$ cat src/rtl/sim_pkg.sv
// rtl/sim_pkg.sv - shared state encoding, default geometry and floor-to-y helper
package sim_pkg;

  typedef enum logic [1:0] {
    IDLE     = 2'd0,
    WALK_IN  = 2'd1,
    RIDE     = 2'd2,
    WALK_OUT = 2'd3
  } sim_state_t;

  localparam int unsigned DEF_STEP    = 2;
  localparam int unsigned DEF_LOBBY_X = 40;
  localparam int unsigned DEF_CAR_X   = 300;
  localparam int unsigned DEF_EXIT_X  = 600;
  localparam int unsigned DEF_Y_BASE  = 420;
  localparam int unsigned DEF_FLOOR_H = 60;

  // Floor 0 sits at the bottom; higher floors have smaller y on screen.
  function automatic logic [9:0] floor_y(input logic [2:0]  f,
                                         input int unsigned y_base,
                                         input int unsigned floor_h);
    return 10'(y_base - 32'(f) * floor_h);
  endfunction

endpackage

$ cat src/rtl/coord_stepper.sv
// rtl/coord_stepper.sv - 10-bit coordinate that steps toward a target and clamps on it
module coord_stepper #(
  parameter int unsigned STEP      = 2,
  parameter logic [9:0]  RESET_VAL = 10'd0
) (
  input  logic       clk,
  input  logic       reset_n,
  input  logic       en,
  input  logic       load,
  input  logic [9:0] load_val,
  input  logic [9:0] target,
  output logic [9:0] pos,
  output logic       arrived
);

  logic [9:0] pos_q, pos_d;
  logic [9:0] gap;
  logic [9:0] next_pos;

  // Distance is taken without wrap so the clamp decision never sees an overflowed sum.
  always_comb begin
    gap      = 10'd0;
    next_pos = pos_q;
    if (pos_q < target) begin
      gap      = target - pos_q;
      next_pos = (gap <= 10'(STEP)) ? target : pos_q + 10'(STEP);
    end else begin
      gap      = pos_q - target;
      next_pos = (gap <= 10'(STEP)) ? target : pos_q - 10'(STEP);
    end
    pos_d = pos_q;
    if (load) begin
      pos_d = load_val;
    end else if (en) begin
      pos_d = next_pos;
    end
  end

  // Position register; a load overrides the step so the caller can recycle the sprite.
  always_ff @(posedge clk or negedge reset_n) begin
    if (!reset_n) begin
      pos_q <= RESET_VAL;
    end else begin
      pos_q <= pos_d;
    end
  end

  assign pos     = pos_q;
  assign arrived = en && (gap <= 10'(STEP));

endmodule

$ cat src/rtl/person_animator.sv
// rtl/person_animator.sv - walks a sprite into the car, rides to a floor, walks it out
module person_animator import sim_pkg::*; #(
  parameter int unsigned STEP    = DEF_STEP,
  parameter int unsigned LOBBY_X = DEF_LOBBY_X,
  parameter int unsigned CAR_X   = DEF_CAR_X,
  parameter int unsigned EXIT_X  = DEF_EXIT_X,
  parameter int unsigned Y_BASE  = DEF_Y_BASE,
  parameter int unsigned FLOOR_H = DEF_FLOOR_H
) (
  input  logic       clk,
  input  logic       reset_n,
  input  logic       frame_tick,
  input  logic       run,
  input  logic       req_valid,
  input  logic [2:0] req_floor,
  output logic       req_ready,
  output logic [1:0] sim_state,
  output logic [7:0] destination,
  output logic [9:0] xpos_person,
  output logic [9:0] ypos_person,
  output logic [2:0] cur_floor
);

  sim_state_t state_q, state_d;
  logic [2:0] dest_floor_q, dest_floor_d;
  logic [2:0] cur_floor_q, cur_floor_d;
  logic [7:0] destination_q, destination_d;

  logic       step;
  logic       x_en, x_load, x_arrived;
  logic       y_en, y_arrived;
  logic [9:0] x_target, y_target;

  assign step     = frame_tick && run && (state_q != IDLE);
  assign x_en     = step && ((state_q == WALK_IN) || (state_q == WALK_OUT));
  assign x_target = (state_q == WALK_OUT) ? 10'(EXIT_X) : 10'(CAR_X);
  assign x_load   = x_arrived && (state_q == WALK_OUT);
  assign y_en     = step && (state_q == RIDE);
  assign y_target = floor_y(dest_floor_q, Y_BASE, FLOOR_H);

  coord_stepper #(.STEP(STEP), .RESET_VAL(10'(LOBBY_X))) u_x (
    .clk      (clk),
    .reset_n  (reset_n),
    .en       (x_en),
    .load     (x_load),
    .load_val (10'(LOBBY_X)),
    .target   (x_target),
    .pos      (xpos_person),
    .arrived  (x_arrived)
  );

  coord_stepper #(.STEP(STEP), .RESET_VAL(10'(Y_BASE))) u_y (
    .clk      (clk),
    .reset_n  (reset_n),
    .en       (y_en),
    .load     (1'b0),
    .load_val (10'(Y_BASE)),
    .target   (y_target),
    .pos      (ypos_person),
    .arrived  (y_arrived)
  );

  // Next-state: accept only in IDLE, advance phases when the stepper lands on its target.
  always_comb begin
    state_d       = state_q;
    dest_floor_d  = dest_floor_q;
    cur_floor_d   = cur_floor_q;
    destination_d = destination_q;
    case (state_q)
      IDLE: begin
        if (req_valid) begin
          dest_floor_d  = req_floor;
          destination_d = 8'h01 << req_floor;
          state_d       = WALK_IN;
        end
      end
      WALK_IN: begin
        if (x_arrived) begin
          state_d = (dest_floor_q == cur_floor_q) ? WALK_OUT : RIDE;
        end
      end
      RIDE: begin
        if (y_arrived) begin
          cur_floor_d = dest_floor_q;
          state_d     = WALK_OUT;
        end
      end
      WALK_OUT: begin
        if (x_arrived) begin
          state_d = IDLE;
        end
      end
      default: state_d = IDLE;
    endcase
  end

  // Control registers; reset forgets any pending trip.
  always_ff @(posedge clk or negedge reset_n) begin
    if (!reset_n) begin
      state_q       <= IDLE;
      dest_floor_q  <= 3'd0;
      cur_floor_q   <= 3'd0;
      destination_q <= 8'h01;
    end else begin
      state_q       <= state_d;
      dest_floor_q  <= dest_floor_d;
      cur_floor_q   <= cur_floor_d;
      destination_q <= destination_d;
    end
  end

  assign req_ready   = (state_q == IDLE);
  assign sim_state   = state_q;
  assign destination = destination_q;
  assign cur_floor   = cur_floor_q;

endmodule

$ cat config.mk
export PLATFORM = asap7
export DESIGN_NAME = person_animator
export DESIGN_NICKNAME = d
export VERILOG_FILES = /design/src/rtl/sim_pkg.sv /design/src/rtl/coord_stepper.sv /design/src/rtl/person_animator.sv
export SDC_FILE = /design/constraint.sdc
export NUM_CORES = 1
export LEC_CHECK = 0
export BUFFER_PORTS_ARGS = -buffer_cell BUFx4_ASAP7_75t_R
export CORE_AREA = 1.2 1.2 12.1 9.6
export CORNER = TC
export DETAILED_ROUTE_END_ITERATION = 6
export DIE_AREA = 0 0 13.3 10.8
export PLACE_DENSITY_LB_ADDON = 0.25
export SLEW_MARGIN = 20
export SYNTH_ARGS = -nofsm -noshare
export SYNTH_HDL_FRONTEND = slang
export SYNTH_SLANG_ARGS = --single-unit
$ cat constraint.sdc
# times in ps, capacitances in fF
create_clock -name clk -period 760 [get_ports clk]
set_input_delay 114 -clock clk [delete_from_list [all_inputs] [get_ports clk]]
set_output_delay 114 -clock clk [all_outputs]
set_load 5 [all_outputs]
==> results, run 1 <==
- The area used by multi-input combinational logic is 38.0 um2.
- In the synthesized netlist, the cells that appear most often are AO21x1_ASAP7_75t_R, INVx1_ASAP7_75t_R, XNOR2x2_ASAP7_75t_R, DFFASRHQNx1_ASAP7_75t_R, BUFx2_ASAP7_75t_R.
- The final critical delay including setup and external delays is 577 ps.
- The number of DRC markers after the initial detailed-route iteration is 206.
- The length of the first detailed-routing pass in iterations is 6.
- The maximum achievable frequency is 1.73 GHz.
- For this run, the number of standard cells in the final layout without fillers is 572.
- The flow ran to the end, and the final reports show no timing, DRC or antenna violations.
- The count of boundary I/O pins is 42.
- The sum of negative setup slack is 0 ps.
- Entering global routing, the biggest net connects 35 pins.
- The portion of the post-synthesis area used by sequential elements is 22.9%.
- Once the floorplan was initialized, standard cells occupied 64.1% of the core.
- The fraction of the cycle the final worst path needs is 75.9%.
- The cell depth of the worst min-delay path is 1.
- Among all flip-flop cells after synthesis, the most frequent one is DFFASRHQNx1_ASAP7_75t_R.
- The post-route standard cell area excluding fillers is 61.3 um2.
- The count of input and output buffers is 39.
- The worst supply voltage drop on vdd is 0.00415 V.
- The total via count in the routed design is 4660.
- The maximum number of buffers from clock root to sink is 2.
- Across the whole layout, storage elements account for 12.9 um2.
- The endpoint arrival time on the critical path is 615 ps.
- Summing every instance area after synthesis gives 56.4 um2.
- The width of the die is 13.3 um.
- Summed over all instances, the cell type with the most area after synthesis is DFFASRHQNx1_ASAP7_75t_R.
- The power consumption is 544 uW.
- The number of global-route vias before repair is 3954.
- The slack of the worst reg-to-reg path is 183 ps.
- The y dimension of the die is 10.8 um.
- The final hold violation count is 0.
- By area the synthesized netlist is led by DFFASRHQNx1_ASAP7_75t_R, XNOR2x2_ASAP7_75t_R, AO21x1_ASAP7_75t_R.
- Buffers inserted during clock tree synthesis total 5.
- The total overflow reported by the global router is 0.
- The placed instances occupy a cell area of 60.3 um2.
- Of all nets on the critical path, the largest fanout is 26.
- Max-cap violations in this run came to 0.
- The proportion of layout cells with a drive suffix above 1 is 34.0%.
- The HPWL reported at the end of detailed placement is 926 um.
- The clock reaches the later pin of the worst-skew pair after 56 ps.
- The synthesized design devotes to its leading area cell type 22.9% of total area.
- The cell with the most instances after synthesis is AO21x1_ASAP7_75t_R.
- For this run, design rule violations remaining after detail routing come to 0.
- The area overhead of the layout relative to synthesis is 8.69%.
- The global-route wire length before repair is 1950 um.
- Clock-pin slew was measured on the worst setup and hold paths at 21 ps.
- The start of the worst register-to-register path is dest_floor_q[0].
- The average cell area after synthesis is 0.120 um2.
- The count of nets after finishing is 524.
- The netlist uses 39 different library cells.
- The deepest level of the CTS H-tree is 2.
- Timing analysis after detailed placement gives a worst setup slack of 190 ps.
- The type of the worst min-delay path is register to register.
- STA classifies the critical path startpoint as a register.
- After synthesis, the share of flip-flops with an asynchronous set or reset is 100%.
- After filler insertion, the fill cell instance count of the layout stands at 487.
- The number of antenna diodes is 0.
- The final count of pins violating max slew came to 0.
- The final clock skew is 3.45 ps.
- For this run, the share of the core covered by cells in the final layout is 69.7%.
- The number of gates resized after CTS was 0.
- TritonCTS built the clock tree.
- The power per cell area is 8880 nW/um2.
- Counting flops and latches in the post-synthesis netlist gives 34.
- In the post-route analysis, the smallest setup slack over all paths is 183 ps.
- For this design the static power due to leakage is 50.6 nW.
- The clock sink count is 34.
- The warning count from the yosys run is 1.
- The number of cells on the worst reg-to-reg path is 10.
- The total wire length after detailed routing is 1240 um.
- The worst register-to-register path ends at u_y.pos[8].
- The total area inside the core boundary comes to 87.9 um2.
- The worst slew margin relative to its limit is 26.5%.
- Setup violations remaining at the end of the flow were counted as 0.
- The required time of the critical path is 798 ps.
- STA classifies the critical path endpoint as a register.
- The path with the worst hold slack has its endpoint at destination[4].
- Hold is met by 58.5 ps.
- The number of instances in the synthesized netlist is 471.
- The cell sitting at the root of the clock tree is a BUFx4_ASAP7_75t_R.
- The placed cell count is 564.
- The worst setup path is of the register to register kind.
- Setup repair after global routing left no endpoint under its margin.
- Using the TritonRoute via totals, the vias-per-cell ratio works out to 8.15.
- The overall global routing resource usage is 10.3%.
- In this run, post-CTS hold repair placed 0 buffers.
- The die covers 144 um2.
- The worst min-delay path startpoint is destination[4].
- Row generation in the floorplan step produced 30 rows.
- After detailed routing, the average wire length per cell comes to 2.16 um.
- The pin slew with the least headroom to its limit is 235 ps.
- The congestion estimate from routability-driven global placement came to 0.640.
- In this run the post-CTS setup repair buffer count came out at 0.
- The count of antenna-violating nets left after detailed routing is 0.
[critical path, stage by stage, from the launching register on]
cell and delay (ps):
DFFASRHQNx1_ASAP7_75t_R 154, XNOR2x2_ASAP7_75t_R 70, FAx1_ASAP7_75t_R 45, OA21x2_ASAP7_75t_R 35, OA22x2_ASAP7_75t_R 28, OA21x2_ASAP7_75t_R 26
XNOR2x2_ASAP7_75t_R 26, AND5x1_ASAP7_75t_R 79, INVx1_ASAP7_75t_R 31, OA211x2_ASAP7_75t_R 40, AOI211x1_ASAP7_75t_R 15
[placed cells by master (no fill, tap or decap), drive strengths merged, types with 17 or more instances in the layout]
cell type	instances
AND2	30
AND3	22
AO21	59
BUF	47
DFFASRHQN	34
INV	48
NAND2	17
NOR2	18
OA21	21
OR3	25
TIEHI	34
XNOR2	37
[final cells by class]
type | instances | area share (%)
Multi-Input combinational cell | 347 | 62.0
Sequential cell | 34 | 21.0
Timing Repair Buffer | 39 | 6.50
Inverter | 48 | 3.50
Tap cell | 60 | 2.86
Tie cell | 36 | 2.57
Clock buffer | 8 | 1.57
[kinds of logic (layout without fill, tap and decap cells)]
group	count (synthesis)	in the layout	synth area share, %
other	2	36	0.155
AO/OA/AOI/OAI	143	143	27.8
AND/OR/NAND/NOR	155	155	25.3
buffers and inverters	88	95	9.62
adder cells (fa/ha/maj)	8	8	2.51
XOR/XNOR	41	41	11.7
flip-flops	34	34	22.9
[registers in the layout, summed over array words and instances, names as in the netlist]
signal	count
cur_floor	3
dest_floor_q	3
destination	8
sim_state	2
u_x.pos	9
u_y.pos	9
[power by group]
part | leakage [nW] | switching [mW] | internal [mW]
sequential | 5.69 | 0.0502 | 0.0712
clock | 1.21 | 0.0182 | 0.0230
combinational | 43.7 | 0.187 | 0.194
total | 50.6 | 0.256 | 0.288
[metal layers]
layer	vias to the layer above	wire length [um]	part of all wire (%)	GRT usage [%]
M5	0	26	2.1	1.57
M4	36	210	17	3.71
M6	0	0	0	0
M1	1687	-	-	-
M2	2482	451	37	26.6
M3	455	546	44	18.2
M7	-	0	0	0
[how the worst max path moves through the flow]
stage | start | endpoint | slack, ps | cells after the start
finish | dest_floor_q[0] | u_y.pos[8] | 183 | 10
global route | dest_floor_q[0] | u_y.pos[8] | 167 | 10
CTS | dest_floor_q[0] | u_y.pos[8] | 194 | 10
detailed placement | dest_floor_q[0] | u_y.pos[8] | 190 | 10
global placement | dest_floor_q[0] | u_y.pos[8] | 199 | 10
floorplan | dest_floor_q[0] | u_y.pos[6] | 271 | 13
(Power assumes the default switching activity.)
==> inputs of run 2 (changes only) <==
- CORE_AREA: 1.2 1.2 12.1 9.6 -> 1.2 1.2 13 10.3
- DIE_AREA: 0 0 13.3 10.8 -> 0 0 14.2 11.5
- clock period: 760 -> 468 ps (I/O delays scaled with it)
==> results, run 2 (synthesis results as in run 1) <==
- The count of boundary I/O pins came to 42 (unchanged).
- The global-route wire length before repair was 2030 um (was 1950 um).
- The highest cell delay on the worst timing path came to 67 ps (was 154 ps).
- The clock latency on the worst-skew pair was 56 ps (about the same).
- The launch point of the critical path is dest_floor_q[2] (was dest_floor_q[0]).
- The maximum achievable frequency is 2.19 GHz (was 1.73 GHz).
- The CTS tree is done (unchanged).
- Commonest cells after routing, fill and taps aside: AO21x1_ASAP7_75t_R, INVx1_ASAP7_75t_R, BUFx4_ASAP7_75t_R (unchanged).
- The max-capacitance violation count is 0 (unchanged).
- The number of antenna diodes is 0 (unchanged).
- The width of the die is 14.2 um (was 13.3 um).
- The total CTS buffers was 5 (unchanged).
- The maximum number of buffers from clock root to sink was 2 (unchanged).
- The required time of the critical path is 521 ps (was 798 ps).
- The site row count was 33 (was 30).
- The area overhead of the layout relative to synthesis is 14.5% (was 8.69%).
- The number of cells on the worst reg-to-reg path is 12 (was 10).
- The final clock skew is 3.01 ps (was 3.45 ps).
- The M2 wire length is 502 um (was 451 um).
- The highest signal layer in the routed design is M5 (unchanged).
- The area taken by flip-flops and latches was 12.9 um2 (unchanged).
- The placed cell count is 597 (was 564).
- The power per cell area is 14200 nW/um2 (was 8880 nW/um2).
- The via-per-instance ratio was 7.84 (was 8.15).
- The total M4 wirelength after detailed routing is 209 um (was 210 um).
- The number of failing setup endpoints in the final timing report is 0 (unchanged).
- The endpoint arrival time on the critical path came to 509 ps (was 615 ps).
- The slack of the worst reg-to-reg path is 12 ps (was 183 ps).
- The overall global routing resource usage is 9.50% (was 10.3%).
- The pin slew with the least headroom to its limit is 112 ps (was 235 ps).
- The remaining routing DRC violations was 0 (unchanged).
- The type of the worst min-delay path was primary input to asynchronous set/reset pin (was register to register).
- The critical path endpoint category is a register (unchanged).
- The number of global-route vias before repair is 3975 (was 3954).
- The worst supply voltage drop on vdd is 0.00302 V (was 0.00415 V).
- The total wire length after detailed routing is 1290 um (was 1240 um).
- The start of the worst register-to-register path is dest_floor_q[2] (was dest_floor_q[0]).
- The initial standard-cell utilization of the core is 54.0% (was 64.1%).
- The number of buffers and inverters on the critical path is 4 (was 1).
- The root buffer selected by CTS was BUFx4_ASAP7_75t_R (unchanged).
- The cell with the biggest individual delay on the critical path is DFFASRHQNx1_ASAP7_75t_R (unchanged).
- Among the stages of the critical path, the cell type that occurs most often is BUFx3_ASAP7_75t_R.
- The y dimension of the die is 11.5 um (was 10.8 um).
- The number of logic stages on the critical path including buffering is 12 (was 10).
- The leakage power total is 55.9 nW (was 50.6 nW).
- The start-to-end type of the worst setup path is register to register (unchanged).
- The sum of M3 wire segment lengths after detailed routing is 558 um (was 546 um).
- The count of antenna-violating nets left after detailed routing was 0 (unchanged).
- The area used by multi-input combinational logic is 38.1 um2 (was 38.0 um2).
- The final count of pins violating max slew came to 0 (unchanged).
- The HPWL reported at the end of detailed placement is 1010 um (was 926 um).
- The maximum number of pins on one net before global-route repair is 35 (unchanged).
- The post-route non-filler standard cell count is 612 (was 572).
- The weighted congestion reported at the end of routability-driven placement is 0.601 (was 0.640).
- The largest delay contributor family on the critical path is compound AO/OA/AOI/OAI gates (was flip-flops).
- The fraction of the cycle the final worst path needs is 97.4% (was 75.9%).
- The CTS clock-pin slew for the worst setup and hold paths is 23 ps (was 21 ps).
- The number of DRC markers after the initial detailed-route iteration was 173 (was 206).
- The total via count in the routed design is 4797 (was 4660).
- The hold buffer count at CTS is 0 (unchanged).
- The clock sink count is 34 (unchanged).
- The count of nets after finishing is 558 (was 524).
- The length of the first detailed-routing pass in iterations is 4 (was 6).
- The worst slew margin relative to its limit was 65.1% (was 26.5%).
- The startpoint kind of the worst setup timing path is a register (unchanged).
- The area of the die is 163 um2 (was 144 um2).
- The maximum net fanout on the critical path is 18 (was 26).
- The endpoint of the worst-slack reg-to-reg timing path is cur_floor[2] (was u_y.pos[8]).
- The placeable core region is 104 um2 (was 87.9 um2).
- Run status: finished clean (unchanged).
- The count of input and output buffers is 39 (unchanged).
- The number of fill cells is 575 (was 487).
- The per-cell routed wire length is 2.11 um (was 2.16 um).
- The final critical delay including setup and external delays is 456 ps (was 577 ps).
- The total overflow reported by the global router is 0 (unchanged).
- The power consumption is 915 uW (was 544 uW).
- The most frequent standard cell in the layout excluding fill and tap cells is AO21x1_ASAP7_75t_R (unchanged).
- The final hold violation count is 0 (unchanged).
- The proportion of layout cells with a drive suffix above 1 is 38.5% (was 34.0%).
- Worst-path cell chain: BUFx3, INVx1, OAI21x1, AO221x1, AOI21x1, OAI21x1, BUFx3, OR4x1, OR5x1, BUFx3, AO211x2, OA21x2 (was XNOR2x2, FAx1, OA21x2, OA22x2, OA21x2, XNOR2x2, AND5x1, INVx1, OA211x2, AOI211x1).
- The deepest level of the CTS H-tree is 2 (unchanged).
[run 2: cell count changes in the layout (fill, tap and decap cells not counted), sizes merged]
cell  delta
BUF     +31
INV      +3
[run 2: cell type report]
class / instances / area share, %
tie cells: 36 / 2.44
flip-flops and latches: 34 / 20.0
inverters: 48 / 3.32
multi-input cells: 347 / 59.1
well taps: 66 / 2.98
clock buffers: 5 / 0.791
repair buffers: 73 / 11.0
clock inverters: 3 / 0.384
[run 2: where the power goes]
group / internal (mW) / leakage [nW] / total, mW / switching (mW)
Clock: 0.0225 / 0.878 / 0.0564 / 0.0339
Combinational: 0.346 / 49.4 / 0.710 / 0.364
Sequential: 0.115 / 5.69 / 0.149 / 0.0333
Total: 0.484 / 55.9 / 0.915 / 0.431
[run 2: worst max path at each step]
stage,endpoint,slack (ps)
2_1_floorplan,u_y.pos[6],1
3_3_place_gp,u_y.pos[6],20
3_5_place_dp,u_y.pos[6],10
4_1_cts,u_y.pos[6],5
5_1_grt,cur_floor[2],-1
6_report,cur_floor[2],12
[run 2: per-layer routing]
layer,track usage (%),vias up
M7,0,-
M6,0,0
M5,1.26,0
M4,4.12,34
M3,16.0,408
M2,25.5,2601
M1,-,1754
[run 2: metrics by stage]
step | utilization [%] | area (um2) | TNS, ps | worst slack [ps] | hold slack [ps]
floorplan | - | 58.0 | 0 | 1.37 | 43.5
global placement | 60.3 | 62.9 | 0 | 20.2 | 56.6
detailed placement | 60.3 | 62.9 | 0 | 10.0 | 57.0
CTS | 61.0 | 63.7 | 0 | 5.24 | 25.3
global route | 61.8 | 64.5 | -1.42 | -1.04 | 23.5
finish | 61.8 | 64.5 | 0 | 11.9 | 20.9
[run 2: worst register-to-register path, stage delays in order, from the launching register on]
cell	delay [ps]
DFFASRHQNx1_ASAP7_75t_R	67
BUFx3_ASAP7_75t_R	40
INVx1_ASAP7_75t_R	45
OAI21x1_ASAP7_75t_R	21
AO221x1_ASAP7_75t_R	42
AOI21x1_ASAP7_75t_R	27
OAI21x1_ASAP7_75t_R	18
BUFx3_ASAP7_75t_R	30
OR4x1_ASAP7_75t_R	40
OR5x1_ASAP7_75t_R	57
BUFx3_ASAP7_75t_R	26
AO211x2_ASAP7_75t_R	24
OA21x2_ASAP7_75t_R	17
[run 2: what timing repair did]
item / CTS / global route
setup buffers: 0 / 7
setup endpoints to repair: 0 / 8
gates resized for setup: 0 / 2
==> inputs of run 3 (changes only) <==
- PLACE_DENSITY: unset -> 0.76
- PLACE_DENSITY_LB_ADDON: 0.25 -> unset
- SKIP_CTS_REPAIR_TIMING: unset -> 1
- SKIP_LAST_GASP: unset -> 1
==> results, run 3 (synthesis results as in run 1) <==
- Run status: finished clean (unchanged).
- The root buffer selected by CTS is BUFx4_ASAP7_75t_R (unchanged).
- The startpoint kind of the worst setup timing path is a register (unchanged).
- The CTS clock-pin slew for the worst setup and hold paths is 24 ps (was 23 ps).
- The sum of negative setup slack was 0 ps (unchanged).
- The total CTS buffers is 5 (unchanged).
- The final hold violation count is 0 (unchanged).
- The total wire length after detailed routing is 1300 um (was 1290 um).
- The pin slew with the least headroom to its limit came to 114 ps (was 112 ps).
- The area of the die is 163 um2 (unchanged).
- The endpoint arrival time on the critical path is 493 ps (was 509 ps).
- The type of the worst min-delay path is primary input to asynchronous set/reset pin (unchanged).
- The final count of pins violating max slew is 0 (unchanged).
- The number of failing setup endpoints in the final timing report came to 0 (unchanged).
- Worst-path cell chain: INVx1, OR4x1, AO21x1, AOI21x1, OAI21x1, BUFx3, OR4x1, OR5x1, AOI21x1, OA21x2 (was BUFx3, INVx1, OAI21x1, AO221x1, AOI21x1, OAI21x1, BUFx3, OR4x1, OR5x1, BUFx3, AO211x2, OA21x2).
- The maximum number of buffers from clock root to sink is 2 (unchanged).
- The clock sink count is 34 (unchanged).
- The setup slack at placement was 13.1 ps (was 10.0 ps).
- The max-capacitance violation count is 0 (unchanged).
- The count of input and output buffers is 39 (unchanged).
- The maximum net fanout on the critical path was 11 (was 18).
- The placed cell count is 598 (was 597).
- The number of DRC markers after the initial detailed-route iteration came to 195 (was 173).
- The number of fill cells came to 570 (was 575).
- The per-cell routed wire length is 2.14 um (was 2.11 um).
- The clock latency on the worst-skew pair was 57 ps (was 56 ps).
- The overall global routing resource usage is 9.67% (was 9.50%).
- The total via count in the routed design is 4861 (was 4797).
- The area used by multi-input combinational logic came to 38.1 um2 (about the same).
- The HPWL reported at the end of detailed placement is 1010 um (about the same).
- The initial standard-cell utilization of the core is 54.0% (unchanged).
- The number of cells on the worst reg-to-reg path is 10 (was 12).
- The endpoint of the worst-slack reg-to-reg timing path is cur_floor[0] (was cur_floor[2]).
- The cell with the biggest individual delay on the critical path was DFFASRHQNx1_ASAP7_75t_R (unchanged).
- Setup repair after global routing left no endpoint under its margin.
- The global-route wire length before repair is 2070 um (was 2030 um).
- The via-per-instance ratio was 8.00 (was 7.84).
- Commonest cells after routing, fill and taps aside: AO21x1_ASAP7_75t_R, INVx1_ASAP7_75t_R, BUFx4_ASAP7_75t_R (unchanged).
- The sum of M3 wire segment lengths after detailed routing is 556 um (was 558 um).
- The start of the worst register-to-register path is u_y.pos[6] (was dest_floor_q[2]).
- The post-route non-filler standard cell count is 608 (was 612).
- The number of buffers and inverters on the critical path is 2 (was 4).
- The slack of the worst reg-to-reg path was 15 ps (was 12 ps).
- The number of antenna diodes was 0 (unchanged).
- The maximum achievable frequency came to 2.21 GHz (was 2.19 GHz).
- The power per cell area is 14200 nW/um2 (about the same).
- The count of nets after finishing is 554 (was 558).
- The fraction of the cycle the final worst path needs is 96.8% (was 97.4%).
- The maximum number of pins on one net before global-route repair was 35 (unchanged).
- The worst supply voltage drop on vdd is 0.00293 V (was 0.00302 V).
- The total overflow reported by the global router is 0 (unchanged).
- The placeable core region came to 104 um2 (unchanged).
- The worst hold margin was 24.8 ps (was 20.9 ps).
- The setup slack after layout is 14.8 ps (was 11.9 ps).
- The final core utilization is 61.4% (was 61.8%).
- The post-route standard cell area excluding fillers is 64.2 um2 (was 64.5 um2).
- The required time of the critical path is 508 ps (was 521 ps).
- The leakage power total is 55.1 nW (was 55.9 nW).
- The number of global-route vias before repair was 4059 (was 3975).
- The final critical delay including setup and external delays is 453 ps (was 456 ps).
- The CTS tree is done (unchanged).
- The y dimension of the die is 11.5 um (unchanged).
- The instance area after placement was 63.0 um2 (was 62.9 um2).
- The site row count came to 33 (unchanged).
- The proportion of layout cells with a drive suffix above 1 is 38.0% (was 38.5%).
- The total M4 wirelength after detailed routing came to 206 um (was 209 um).
- The largest delay contributor family on the critical path is simple AND/OR/NAND/NOR gates (was compound AO/OA/AOI/OAI gates).
- The weighted congestion reported at the end of routability-driven placement is 0.602 (was 0.601).
- The M2 wire length was 514 um (was 502 um).
- The most frequent standard cell in the layout excluding fill and tap cells is AO21x1_ASAP7_75t_R (unchanged).
- The width of the die is 14.2 um (unchanged).
- The power consumption is 912 uW (was 915 uW).
- The worst slew margin relative to its limit was 64.5% (was 65.1%).
- The area taken by flip-flops and latches is 12.9 um2 (unchanged).
- The deepest level of the CTS H-tree came to 2 (unchanged).
- The length of the first detailed-routing pass in iterations is 4 (unchanged).
- The count of antenna-violating nets left after detailed routing came to 0 (unchanged).
- The highest cell delay on the worst timing path is 94 ps (was 67 ps).
- The remaining routing DRC violations was 0 (unchanged).
- The start-to-end type of the worst setup path is register to register (unchanged).
- The critical path endpoint category is a register (unchanged).
- The area overhead of the layout relative to synthesis came to 13.8% (was 14.5%).
- The final clock skew came to 3.46 ps (was 3.01 ps).
- The count of boundary I/O pins came to 42 (unchanged).
==> run 3: per-layer routing <==
| layer | share of wire [%] | GRT usage (%) | up-vias |
|---|---|---|---|
| M1 | - | - | 1746 |
| M2 | 40 | 26.9 | 2621 |
| M3 | 43 | 16.1 | 459 |
| M4 | 16 | 3.52 | 35 |
| M5 | 1.7 | 1.23 | 0 |
| M6 | 0 | 0 | 0 |
| M7 | 0 | 0 | - |
==> run 3: report_power, final <==
| part | internal, mW | switching [mW] |
|---|---|---|
| combinational | 0.345 | 0.364 |
| sequential | 0.115 | 0.0311 |
| clock | 0.0225 | 0.0343 |
==> run 3: worst max-delay path by stage <==
stage                               start           end  slack, ps  depth (start not counted)
after global placement    dest_floor_q[0]  cur_floor[1]         21                         13
after CTS                 dest_floor_q[0]  cur_floor[2]          7                         13
final                          u_y.pos[6]  cur_floor[0]         15                         10
after global routing           u_y.pos[6]  cur_floor[2]        0.3                         10
after floorplan           dest_floor_q[0]    u_y.pos[6]          1                         13
after detailed placement  dest_floor_q[0]  cur_floor[2]         13                         13
==> run 3: final cells by class <==
type | instances | area share [%]
multi-input cells | 347 | 59.4
flip-flops and latches | 34 | 20.1
repair buffers | 69 | 10.5
inverters | 48 | 3.36
well taps | 66 | 3.00
tie cells | 36 | 2.45
clock buffers | 5 | 0.795
clock inverters | 3 | 0.386
